==> src/rtl/genius_pkg.sv <==
// Shared definitions for the Genius colour-sequence engine.
// Holds the fixed 16-step colour table, the LFSR tap mask, the state
// encodings of the fill and playback FSMs and the colour-index helpers.
package genius_pkg;

    // Galois feedback mask (x^16 + x^14 + x^13 + x^11 + 1).
    localparam logic [15:0] LFSR_TAPS = 16'hB400;

    // Colour indices of the fixed sequence; index k means one-hot bit k.
    localparam logic [1:0] SEQ_FIXED [16] = '{
        2'd0, 2'd2, 2'd1, 2'd3, 2'd0, 2'd3, 2'd2, 2'd3,
        2'd1, 2'd3, 2'd0, 2'd1, 2'd3, 2'd0, 2'd2, 2'd1
    };

    typedef enum logic [0:0] {
        G_IDLE = 1'b0,
        G_FILL = 1'b1
    } gen_state_t;

    typedef enum logic [1:0] {
        P_IDLE = 2'd0,
        P_ON   = 2'd1,
        P_OFF  = 2'd2
    } play_state_t;

    // One-hot decode of a colour index; wide enough for the largest palette,
    // callers size-cast the result down to N_COLORS bits.
    function automatic logic [7:0] onehot(input logic [2:0] idx);
        return 8'd1 << idx;
    endfunction

    // Colour index of fixed-table step k (k already reduced modulo 16).
    function automatic logic [2:0] fixed_idx(input logic [3:0] k);
        return {1'b0, SEQ_FIXED[k]};
    endfunction

endpackage

==> src/rtl/genius_lfsr.sv <==
// 16-bit Galois LFSR that advances every cycle.
// Ports:
//   clk   in  clock, rising edge
//   rst_n in  asynchronous active-low reset (loads SEED)
//   load  in  load seed this cycle; takes priority over advancing
//   seed  in  seed value; an all-zero seed is replaced by SEED so the
//             register can never lock up in the all-zero state
//   q     out current LFSR state
module genius_lfsr
    import genius_pkg::*;
#(
    parameter int           W    = 16,
    parameter logic [W-1:0] SEED = 16'hACE1,
    parameter logic [W-1:0] TAPS = LFSR_TAPS
) (
    input  logic         clk,
    input  logic         rst_n,
    input  logic         load,
    input  logic [W-1:0] seed,
    output logic [W-1:0] q
);

    // LFSR state: seed load wins over the per-cycle Galois shift.
    always_ff @(posedge clk or negedge rst_n) begin
        if (!rst_n) begin
            q <= SEED;
        end else if (load) begin
            q <= (seed == {W{1'b0}}) ? SEED : seed;
        end else begin
            q <= {1'b0, q[W-1:1]} ^ (q[0] ? TAPS : {W{1'b0}});
        end
    end

endmodule

==> src/rtl/genius_seq_gen.sv <==
// Colour-sequence engine for the Genius game.
// Fills a DEPTH-entry one-hot colour memory from the fixed table (mode 0) or
// from the LFSR (mode 1), then replays steps 0..len-1 as timed flashes.
// Ports:
//   clk, rst_n            clock / asynchronous active-low reset
//   mode                  0 fixed table, 1 LFSR; latched when a fill starts
//   seed_load, seed       reload the LFSR
//   gen_start             request a full memory fill
//   gen_busy, gen_done    fill in progress / one-cycle completion pulse
//   rd_addr, rd_data      combinational memory read (0 while filling)
//   play_start, play_len  request replay of play_len steps (clamped to DEPTH)
//   play_stop             abort replay, no done pulse
//   play_busy, play_color replay in progress / colour being flashed
//   play_step, play_done  current step index / one-cycle completion pulse
module genius_seq_gen
    import genius_pkg::*;
#(
    parameter int                N_COLORS = 4,
    parameter int                DEPTH    = 32,
    parameter int                LFSR_W   = 16,
    parameter logic [LFSR_W-1:0] SEED     = 16'hACE1,
    parameter int                T_ON     = 4,
    parameter int                T_OFF    = 2,
    localparam int               AW       = $clog2(DEPTH)
) (
    input  logic                clk,
    input  logic                rst_n,
    input  logic                mode,
    input  logic                seed_load,
    input  logic [LFSR_W-1:0]   seed,
    input  logic                gen_start,
    output logic                gen_busy,
    output logic                gen_done,
    input  logic [AW-1:0]       rd_addr,
    output logic [N_COLORS-1:0] rd_data,
    input  logic                play_start,
    input  logic [AW:0]         play_len,
    input  logic                play_stop,
    output logic                play_busy,
    output logic [N_COLORS-1:0] play_color,
    output logic [AW-1:0]       play_step,
    output logic                play_done
);

    localparam int            LW      = AW + 1;
    localparam logic [LW-1:0] DEPTH_L = LW'(DEPTH);
    localparam int            TMAX    = (T_ON > T_OFF) ? T_ON : T_OFF;
    localparam int            TW      = $clog2(TMAX + 1);
    localparam logic [TW-1:0] TON_L   = TW'(T_ON - 1);
    localparam logic [TW-1:0] TOFF_L  = TW'(T_OFF - 1);
    localparam logic [2:0]    CMASK   = 3'(N_COLORS - 1);

    gen_state_t            gen_state_r, gen_state_s;
    logic [AW-1:0]         wr_idx_r, wr_idx_s;
    logic                  gen_mode_r, gen_mode_s;
    logic                  gen_done_r, gen_done_s;
    logic                  gen_accept_s;
    logic                  mem_we_s;
    logic [N_COLORS-1:0]   wr_data_s;
    logic [N_COLORS-1:0]   mem_r [DEPTH];
    logic [LFSR_W-1:0]     lfsr_q_s;
    logic [2:0]            lfsr_col_s;
    logic [2:0]            fixed_col_s;
    logic                  addr_ok_s;

    play_state_t           play_state_r, play_state_s;
    logic [AW-1:0]         step_r, step_s, step_inc_s;
    logic [LW-1:0]         len_r, len_s, next_count_s;
    logic [TW-1:0]         timer_r, timer_s;
    logic [N_COLORS-1:0]   color_r, color_s;
    logic                  play_done_r, play_done_s;

    genius_lfsr #(
        .W    (LFSR_W),
        .SEED (SEED),
        .TAPS (LFSR_W'(LFSR_TAPS))
    ) u_lfsr (
        .clk   (clk),
        .rst_n (rst_n),
        .load  (seed_load),
        .seed  (seed),
        .q     (lfsr_q_s)
    );

    // Palette is a power of two, so "low CW bits" equals "modulo N_COLORS";
    // the mask also keeps fixed-table indices inside a 2-colour palette.
    assign lfsr_col_s  = 3'(lfsr_q_s % LFSR_W'(N_COLORS));
    assign fixed_col_s = fixed_idx(4'(wr_idx_r)) & CMASK;
    assign wr_data_s   = gen_mode_r ? N_COLORS'(onehot(lfsr_col_s))
                                    : N_COLORS'(onehot(fixed_col_s));

    // Fill FSM: next state, write enable and completion pulse.
    always_comb begin
        gen_state_s  = gen_state_r;
        wr_idx_s     = wr_idx_r;
        gen_mode_s   = gen_mode_r;
        gen_done_s   = 1'b0;
        gen_accept_s = 1'b0;
        mem_we_s     = 1'b0;
        case (gen_state_r)
            G_IDLE: begin
                if (gen_start && (play_state_r == P_IDLE)) begin
                    gen_accept_s = 1'b1;
                    gen_state_s  = G_FILL;
                    wr_idx_s     = {AW{1'b0}};
                    gen_mode_s   = mode;
                end else begin
                    gen_state_s  = G_IDLE;
                end
            end
            G_FILL: begin
                mem_we_s = 1'b1;
                if (wr_idx_r == AW'(DEPTH - 1)) begin
                    gen_state_s = G_IDLE;
                    wr_idx_s    = {AW{1'b0}};
                    gen_done_s  = 1'b1;
                end else begin
                    wr_idx_s    = wr_idx_r + AW'(1);
                end
            end
            default: begin
                gen_state_s = G_IDLE;
                wr_idx_s    = {AW{1'b0}};
            end
        endcase
    end

    // Fill FSM state register.
    always_ff @(posedge clk or negedge rst_n) begin
        if (!rst_n) begin
            gen_state_r <= G_IDLE;
            wr_idx_r    <= {AW{1'b0}};
            gen_mode_r  <= 1'b0;
            gen_done_r  <= 1'b0;
        end else begin
            gen_state_r <= gen_state_s;
            wr_idx_r    <= wr_idx_s;
            gen_mode_r  <= gen_mode_s;
            gen_done_r  <= gen_done_s;
        end
    end

    // Sequence memory; reset clears every entry.
    always_ff @(posedge clk or negedge rst_n) begin
        if (!rst_n) begin
            for (int i = 0; i < DEPTH; i++) begin
                mem_r[i] <= {N_COLORS{1'b0}};
            end
        end else if (mem_we_s) begin
            mem_r[wr_idx_r] <= wr_data_s;
        end
    end

    // Out-of-range addresses only exist when DEPTH is not a power of two.
    generate
        if (DEPTH == (1 << AW)) begin : g_addr_full
            assign addr_ok_s = 1'b1;
        end else begin : g_addr_part
            assign addr_ok_s = ({1'b0, rd_addr} < DEPTH_L);
        end
    endgenerate

    assign gen_busy = (gen_state_r == G_FILL);
    assign gen_done = gen_done_r;
    assign rd_data  = (gen_busy || !addr_ok_s) ? {N_COLORS{1'b0}} : mem_r[rd_addr];

    assign step_inc_s   = step_r + AW'(1);
    assign next_count_s = {1'b0, step_r} + LW'(1);

    // Playback FSM: next state, step/timer bookkeeping and flash colour.
    always_comb begin
        play_state_s = play_state_r;
        step_s       = step_r;
        len_s        = len_r;
        timer_s      = timer_r;
        color_s      = color_r;
        play_done_s  = 1'b0;
        case (play_state_r)
            P_IDLE: begin
                // A gen_start accepted this same cycle takes precedence.
                if (play_start && !gen_busy && !gen_accept_s) begin
                    len_s  = (play_len > DEPTH_L) ? DEPTH_L : play_len;
                    step_s = {AW{1'b0}};
                    if (len_s == {LW{1'b0}}) begin
                        play_state_s = P_IDLE;
                        play_done_s  = 1'b1;
                    end else begin
                        play_state_s = P_ON;
                        timer_s      = TON_L;
                        color_s      = mem_r[{AW{1'b0}}];
                    end
                end else begin
                    play_state_s = P_IDLE;
                end
            end
            P_ON: begin
                if (timer_r == {TW{1'b0}}) begin
                    play_state_s = P_OFF;
                    timer_s      = TOFF_L;
                    color_s      = {N_COLORS{1'b0}};
                end else begin
                    timer_s      = timer_r - TW'(1);
                end
            end
            P_OFF: begin
                if (timer_r == {TW{1'b0}}) begin
                    if (next_count_s < len_r) begin
                        play_state_s = P_ON;
                        step_s       = step_inc_s;
                        timer_s      = TON_L;
                        color_s      = mem_r[step_inc_s];
                    end else begin
                        play_state_s = P_IDLE;
                        step_s       = {AW{1'b0}};
                        play_done_s  = 1'b1;
                    end
                end else begin
                    timer_s = timer_r - TW'(1);
                end
            end
            default: begin
                play_state_s = P_IDLE;
                step_s       = {AW{1'b0}};
                color_s      = {N_COLORS{1'b0}};
            end
        endcase
        // Abort overrides everything, including a same-cycle start.
        if (play_stop) begin
            play_state_s = P_IDLE;
            step_s       = {AW{1'b0}};
            timer_s      = {TW{1'b0}};
            color_s      = {N_COLORS{1'b0}};
            play_done_s  = 1'b0;
        end else begin
            play_state_s = play_state_s;
        end
    end

    // Playback FSM state register and registered outputs.
    always_ff @(posedge clk or negedge rst_n) begin
        if (!rst_n) begin
            play_state_r <= P_IDLE;
            step_r       <= {AW{1'b0}};
            len_r        <= {LW{1'b0}};
            timer_r      <= {TW{1'b0}};
            color_r      <= {N_COLORS{1'b0}};
            play_done_r  <= 1'b0;
        end else begin
            play_state_r <= play_state_s;
            step_r       <= step_s;
            len_r        <= len_s;
            timer_r      <= timer_s;
            color_r      <= color_s;
            play_done_r  <= play_done_s;
        end
    end

    assign play_busy  = (play_state_r != P_IDLE);
    assign play_color = color_r;
    assign play_step  = step_r;
    assign play_done  = play_done_r;

endmodule
==> config.mk <==
export PLATFORM = ihp-sg13g2
export DESIGN_NAME = genius_seq_gen
export DESIGN_NICKNAME = d
export VERILOG_FILES = /design/src/rtl/genius_pkg.sv /design/src/rtl/genius_lfsr.sv /design/src/rtl/genius_seq_gen.sv
export SDC_FILE = /design/constraint.sdc
export NUM_CORES = 1
export LEC_CHECK = 0
export BUFFER_PORTS_ARGS = -buffer_cell sg13g2_buf_2
export CAP_MARGIN = 15
export CORE_MARGIN = 22
export CORE_UTILIZATION = 60
export CTS_BUF_LIST = sg13g2_buf_4
export CTS_CLUSTER_SIZE = 5
export DETAILED_ROUTE_END_ITERATION = 8
export PLACE_DENSITY_LB_ADDON = 0.25
export SKIP_CTS_REPAIR_TIMING = 1
export SYNTH_ARGS = -nofsm -noshare
export SYNTH_HDL_FRONTEND = slang
export SYNTH_HIERARCHICAL = 1
export SYNTH_SLANG_ARGS = --single-unit
==> constraint.sdc <==
create_clock -name clk -period 2.1 [get_ports clk]
set_input_delay 0.105 -clock clk [delete_from_list [all_inputs] [get_ports clk]]
set_output_delay 0.105 -clock clk [all_outputs]
set_load 0.01 [all_outputs]
==> metrics.txt, run 1 <==
outcome=finished, violations left; failing checks=fanout limit; Worst-path clk slew=about 0.04 ns; crit path cell chain=buf_1 -> buf_1 -> buf_1 -> mux4_1 -> mux4_1 -> mux2_1 -> a22oi_1 -> inv_1 -> mux2_1; Tapcell Cnt=0; register area=0.008475 sq mm; drt pass-1 iters=4; max incr delay on CP=about 0.29 ns; CTS tree=done; r2r setup slk=between 0.2 and 0.25 ns; Pleak=710.4 nW; Placeable Area=0.02834 sq mm; overflow left after global routing=0; vias in the first global route=6890; crit start category=flop; antenna diode count=0; Final Power=11.49 mW; RePlAce Congestion=0.5153; Hold Crit Depth=3; Area Growth Syn to Fin=8.975%; design area=approximately 0.019 sq mm; Worst Reg-to-Reg Cells=9; Crit Reg-Reg Startpoint=play_step[0]$_DFFE_PN0P_; most frequent CP cell=buf_1; DRC marker count from the first detailed-route iteration=489; Ports=51; Avg Cell Area, Syn=around 24 sq um; GR Util All Layers=10.06%; DRC viols=0; Final Max Slew Viols=0; routed vias/inst=7.502; first-pass GRT wire length=51.72 mm; MaxCap Viol Count=0; Data arrival, critical path=2.15 ns; pin count of the biggest net entering global routing=17; unrepaired setup endpoints after global routing=no; worst IR drop on VDD=approximately 8.1 mV; post-layout util=67.24%; WHS=approximately 0.042 ns; fill count=1226; clock root cell=buf_4; most frequent cells in the layout=dfrbpq_1, mux2_1, buf_1, mux4_1, buf_2; hold path startpoint=gen_start; Antenna Nets Post-Route=0; final WL=34.80 mm; Post-DP Area=0.01782 sq mm; Reg2Reg Capture Point=play_color[2]$_DFFE_PN0P_; Worst Skew=between 0.015 and 0.02 ns; Skew-Pair Late Insertion Delay=0.41 ns; initial antenna violation count=0; final hold vios=0; cts bufs inserted=49; hpwl dp=26.58 mm; Die Y=214.7 um; worst slew pin tran=0.5460 ns; Tmin final=1.862 ns; share of cells above drive strength 1=14.53%; Vias=6714; Final #Nets=918; hold endpoint=gen_busy$_DFF_PN0_; Multi-input gate area=0.008076 sq mm; Die X=214.7 um; worst setup path class=reg2reg; PortBufs=50; Die Area=roughly 0.046 sq mm; sum of negative setup slack=0 ns; clk sinks=~170; worst relative slew slack=between 70% and 80%; CP max-delay cell=buf_1; setup violators final=0; Worst Path Max Fanout=8; Avg WL per Cell=38.88 um; PwrDens=about 600 mW/mm^2; Synth Cell Area=0.01749 sq mm; commonest non-fill, non-tap cell in the layout=dfrbpq_1; worst hold path class=in2reg; initial core utilization=between 60 and 70%; Fmax achieved=537.1 MHz; Mapped Cells=730; max-fanout violation count=1; CTS Buffer Depth=3; Syn Nets=~760; Ys Warns=4; row count=44; H-tree Lvls=5; Crit. End Element=flop; Critical Path RT=between 2 and 2.5 ns; Tcrit/Tclk final=88.66%
==> registers in the layout, summed over array words and instances, names as in the netlist, 2 cells and up <==
name          flops
mem_r           128
u_lfsr/q         16
len_r             6
play_step         5
wr_idx_r          5
play_color        4
timer_r           3
play_state_r      2
==> how the worst max path moves through the flow <==
stage                                           end                      from  cells after the start  slack, ns
after floorplan           play_color[0]$_DFFE_PN0P_  play_step[1]$_DFFE_PN0P_                      9       0.59
after global placement    play_color[0]$_DFFE_PN0P_  play_step[0]$_DFFE_PN0P_                      9       0.37
after detailed placement  play_color[2]$_DFFE_PN0P_  play_step[0]$_DFFE_PN0P_                      9       0.28
after CTS                 play_color[2]$_DFFE_PN0P_  play_step[0]$_DFFE_PN0P_                      9       0.26
after global routing      play_color[3]$_DFFE_PN0P_  play_step[0]$_DFFE_PN0P_                      9       0.11
final                     play_color[2]$_DFFE_PN0P_  play_step[0]$_DFFE_PN0P_                      9       0.24
==> where the power goes <==
group	switching, mW	internal (mW)
Sequential	0.755	5.99
Clock	0.825	0.872
Combinational	1.41	1.63
Total	2.99	8.50
==> per-stage QoR <==
step / worst slack [ns] / cells
2_1_floorplan: 0.5915 / 730
3_3_place_gp: 0.3671 / 805
3_5_place_dp: 0.2752 / 805
4_1_cts: 0.2631 / 867
5_1_grt: 0.1145 / 895
6_report: 0.2381 / 895
==> final cells by class <==
class,count,area share [%]
Multi-Input combinational cell,470,42.38
Clock buffer,49,3.732
Inverter,16,0.4761
Sequential cell,173,44.47
Clock inverter,13,0.3713
Timing Repair Buffer,174,8.569
==> routing by layer <==
metal,wire length (um),GRT usage [%],part of all wire [%]
Metal2,18140,25.17,52
Metal3,15250,15.70,44
Metal4,1395,0.5180,4.0
Metal5,17,0,0.049
==> critical path: cells and delay by family, from the launching register on <==
family	cells	cell delay (ns)
flip-flops	1	0.25
AO/OA/AOI/OAI	1	0.09
multiplexers	4	0.63
buffers and inverters	4	0.79
No activity file was read; power rests on OpenSTA's default activity.
==> run 2: changes to the inputs <==
Settings changed: BUFFER_PORTS_ARGS -buffer_cell sg13g2_buf_2 to -buffer_cell sg13g2_buf_4, CTS_CLUSTER_DIAMETER from default to 80.
==> metrics.txt, run 2 (synthesis results as in run 1) <==
first-pass GRT wire length=52.52 mm; clk sinks=173; Die X=214.7 um; Setup WS post-layout=approximately 0.26 ns; hpwl dp=about 27 mm; clock power share=14.7%; worst hold path class=in2reg; Final #Nets=926; commonest non-fill, non-tap cell in the layout=dfrbpq_1; Fmax achieved=542.8 MHz; WHS=0.08533 ns; Skew-Pair Late Insertion Delay=~0.4 ns; routed vias/inst=7.542; Final Max Slew Viols=0; Sw Share=26.02%; register area=approximately 0.0085 sq mm; RePlAce Congestion=around 0.55; Multi-input gate area=approximately 0.008 sq mm; overflow left after global routing=0; Critical Path RT=~2.4 ns; most frequent cells in the layout=dfrbpq_1, mux2_1, buf_4, buf_1, mux4_1; Top reg by flops=mem_r; antenna diode count=0; fill count=about 1200; worst setup path class=reg2reg; DRC viols=0; cts bufs inserted=49; outcome=finished, violations left; GR Util All Layers=10.23%; Vias=6810; row count=44; clock root cell=buf_4; sum of negative setup slack=0 ns; Worst Skew=0.01057 ns; Antenna Nets Post-Route=0; Die Area=about 0.046 sq mm; Sequential Power Share=58.5%; PortBufs=50; crit start category=flop; Ports=51; Tcrit/Tclk final=87.74%; CTS tree=done; MaxCap Viol Count=0; Area Growth Syn to Fin=11.02%; DRC marker count from the first detailed-route iteration=550; Tmin final=~1.8 ns; Placement Setup Slack=0.2943 ns; Crit. End Element=flop; pin count of the biggest net entering global routing=17; worst relative slew slack=between 70 and 80%; H-tree Lvls=5; Pleak=roughly 690 nW; unrepaired setup endpoints after global routing=no; Gate power share=around 27%; PwrDens=596.4 mW/mm^2; Data arrival, critical path=2.13 ns; worst IR drop on VDD=6.549 mV; setup violators final=0; Tapcell Cnt=0; Top Registers=mem_r: 128 flops, u_lfsr/q: 16 flops, len_r: 6 flops; Avg WL per Cell=just under 40 um; Worst-path clk slew=0.04 ns; initial antenna violation count=0; CTS Buffer Depth=3; worst slew pin tran=0.5103 ns; Placeable Area=0.02834 sq mm; failing checks=fanout limit; drt pass-1 iters=4; final hold vios=0; Psw=3.012 mW; max reg flops=128; max-fanout violation count=1; Worst Path Max Fanout=8; Internal Power=between 8 and 9 mW; vias in the first global route=slightly below 7000; final WL=roughly 35 mm; share of cells above drive strength 1=14.06%; initial core utilization=roughly three fifths; Die Y=between 200 and 250 um
==> run 2: layer usage <==
metal / vias up / GRT usage [%] / wire length, um
Metal4: 8 / 0.4887 / 1799
Metal2: 3304 / 26.10 / 18040
Metal5: - / 0 / 76
Metal3: 255 / 15.59 / 15360
Metal1: 3243 / - / -
==> run 2: critical path: stages (launching register included) <==
cell and delay, ns:
dfrbpq_1 0.20, buf_1 0.16, mux2_1 0.17, nor2_1 0.06, a21oi_1 0.06, mux2_1 0.16
nor2_1 0.34, buf_2 0.24, buf_1 0.20, mux2_1 0.14
==> run 2: path summary, 6_finish.rpt <==
path	start	cells after the start	slack (ns)	endpoint
min in group asynchronous	rst_n	3	0.39	mem_r[28]$_DFFE_PN0P_
min	gen_start	3	0.09	gen_busy$_DFF_PN0_
max in group asynchronous	rst_n	5	1.13	len_r[1]$_DFFE_PN0P_
max	wr_idx_r[0]$_DFFE_PN0P_	9	0.26	mem_r[60]$_DFFE_PN0P_
max reg2reg	wr_idx_r[0]$_DFFE_PN0P_	9	0.26	mem_r[60]$_DFFE_PN0P_
min reg2reg	u_lfsr/q[6]$_DFF_PN1_	2	0.28	u_lfsr/q[5]$_DFF_PN1_
==> run 2: power groups by stage <==
stage               Combinational [mW]  Clock (mW)  Sequential (mW)
CTS                               3.02        1.71             6.75
detailed placement                3.00           0             6.80
global placement                  2.91           0             6.80
global route                      3.32        1.85             6.85
floorplan                         2.33           0             6.39
finish                            3.10        1.71             6.77
==> run 2: per-stage QoR <==
stage	power, mW	instance area (sq um)	std cells	utilization, %
6_report	11.58	19410	903	68.50
5_1_grt	12.02	19410	903	68.50
4_1_cts	11.48	18910	872	66.72
3_5_place_dp	9.805	18130	810	63.96
3_3_place_gp	9.705	18130	810	63.96
2_1_floorplan	8.716	17490	730	-
==> run 2: layout make-up <==
class | count | area share, %
clock buffers | 49 | 3.664
clock inverters | 13 | 0.3645
inverters | 16 | 0.4673
multi-input cells | 470 | 41.60
flip-flops and latches | 173 | 43.65
repair buffers | 182 | 10.25
==> run 3: changes to the inputs <==
Settings changed: REMOVE_ABC_BUFFERS from default to 1.
==> metrics.txt, run 3 (synthesis results as in run 1) <==
DRC marker count from the first detailed-route iteration=approximately 390; DRC viols=0; pin count of the biggest net entering global routing=17; most frequent cells in the layout=dfrbpq_1, mux2_1, buf_4, buf_1, mux4_1; Highest Signal Layer=Metal5; Ports=51; Top Registers=mem_r: 128 flops, u_lfsr/q: 16 flops, len_r: 6 flops; commonest non-fill, non-tap cell in the layout=dfrbpq_1; Fmax achieved=533.0 MHz; clk sinks=around 170; first-pass GRT wire length=between 50 and 60 mm; crit start category=flop; GR Util All Layers=10.15%; WHS=0.03993 ns; Worst-path clk slew=0.05 ns; Vias=6703; Tmin final=between 1.5 and 2 ns; Die Area=0.04610 sq mm; worst slew pin tran=0.6006 ns; Placement Setup Slack=around 0.26 ns; worst relative slew slack=76.05%; drt pass-1 iters=4; Top reg by flops=mem_r; Data arrival, critical path=around 2.2 ns; overflow left after global routing=0; antenna diode count=0; outcome=finished, violations left; final WL=34.88 mm; max-fanout violation count=1; Area Growth Syn to Fin=10.16%; Avg WL per Cell=a little under 40 um; Final Max Slew Viols=0; share of cells above drive strength 1=14.19%; vias in the first global route=6893; clock root cell=buf_4; Critical Path RT=2.40 ns; Placeable Area=between 0.02 and 0.03 sq mm; detailed-routing wirelength on Metal2=17.71 mm; Final #Nets=911; worst setup path class=reg2reg; H-tree Lvls=5; Metal3 wire length=about 16 mm; Skew-Pair Late Insertion Delay=between 0.4 and 0.5 ns; RePlAce Congestion=0.5558; final hold vios=0; failing checks=fanout limit; CTS Buffer Depth=3; PwrDens=between 500 and 600 mW/mm^2; hpwl dp=26.87 mm; Die X=roughly 210 um; Crit. End Element=flop; worst hold path class=in2reg; sum of negative setup slack=0 ns; setup violators final=0; max reg flops=128; CTS tree=done; routed vias/inst=7.548; Antenna Nets Post-Route=0; PortBufs=50; Setup WS post-layout=0.2238 ns; row count=44; unrepaired setup endpoints after global routing=no; Pleak=a little over 700 nW; Tapcell Cnt=0; Worst Skew=around 0.021 ns; Worst Path Max Fanout=8; initial core utilization=61.70%; DR WL Metal4=1.652 mm; cts bufs inserted=49; worst IR drop on VDD=roughly 5.8 mV; initial antenna violation count=0; MaxCap Viol Count=0; Die Y=214.7 um; Tcrit/Tclk final=about 89%
## run 3: cell count changes in the layout (fill, tap and decap cells not counted)
| cell | previous run | this run |
|---|---|---|
| buf_1 | 90 | 81 |
| buf_2 | 10 | 8 |
| buf_4 | 100 | 101 |
| dlygate4sd3_1 | 31 | 26 |
## run 3: critical path, cell delays in order, from the launching register on
cell      delay (ns)
dfrbpq_1        0.28
buf_2           0.20
buf_1           0.32
buf_1           0.22
mux4_1          0.17
mux4_1          0.20
mux2_1          0.12
a22oi_1         0.09
inv_1           0.05
mux2_1          0.11
## run 3: report_power, final
group / internal [mW] / switching, mW
clock: 0.872 / 0.828
combinational: 1.66 / 1.40
sequential: 5.99 / 0.738
## run 3: through the flow
step | instances | area, sq um | total power [mW] | utilization (%)
floorplan | 659 | 16640 | 8.437 | -
detailed placement | 800 | 18060 | 9.757 | 63.71
global route | 888 | 19260 | 11.96 | 67.97
global placement | 800 | 18060 | 9.650 | 63.71
finish | 888 | 19260 | 11.50 | 67.97
CTS | 862 | 18840 | 11.43 | 66.47
## run 3: area by class of cell
cell class	instances	area, sq um
repair buffers	167	1840
flip-flops and latches	173	8475
clock inverters	13	70.76
multi-input cells	470	8076
fillers	1183	9077
clock buffers	49	711.2
inverters	16	90.72
## run 3: path summary, 6_finish.rpt
kind	slack [ns]	startpoint	to	cells past startpoint
max	0.22	play_step[0]$_DFFE_PN0P_	play_color[2]$_DFFE_PN0P_	9
max reg2reg	0.22	play_step[0]$_DFFE_PN0P_	play_color[2]$_DFFE_PN0P_	9
min reg2reg	0.30	u_lfsr/q[6]$_DFF_PN1_	u_lfsr/q[5]$_DFF_PN1_	2
min	0.04	play_stop	play_done$_DFF_PN0_	3
min in group asynchronous	0.07	rst_n	mem_r[51]$_DFFE_PN0P_	2
max in group asynchronous	1.47	rst_n	mem_r[88]$_DFFE_PN0P_	4
## run 3: layer usage
layer,up-vias,track usage (%)
Metal3,250,16.03
Metal5,-,0
Metal4,4,0.5962
Metal2,3233,25.08
Metal1,3216,-
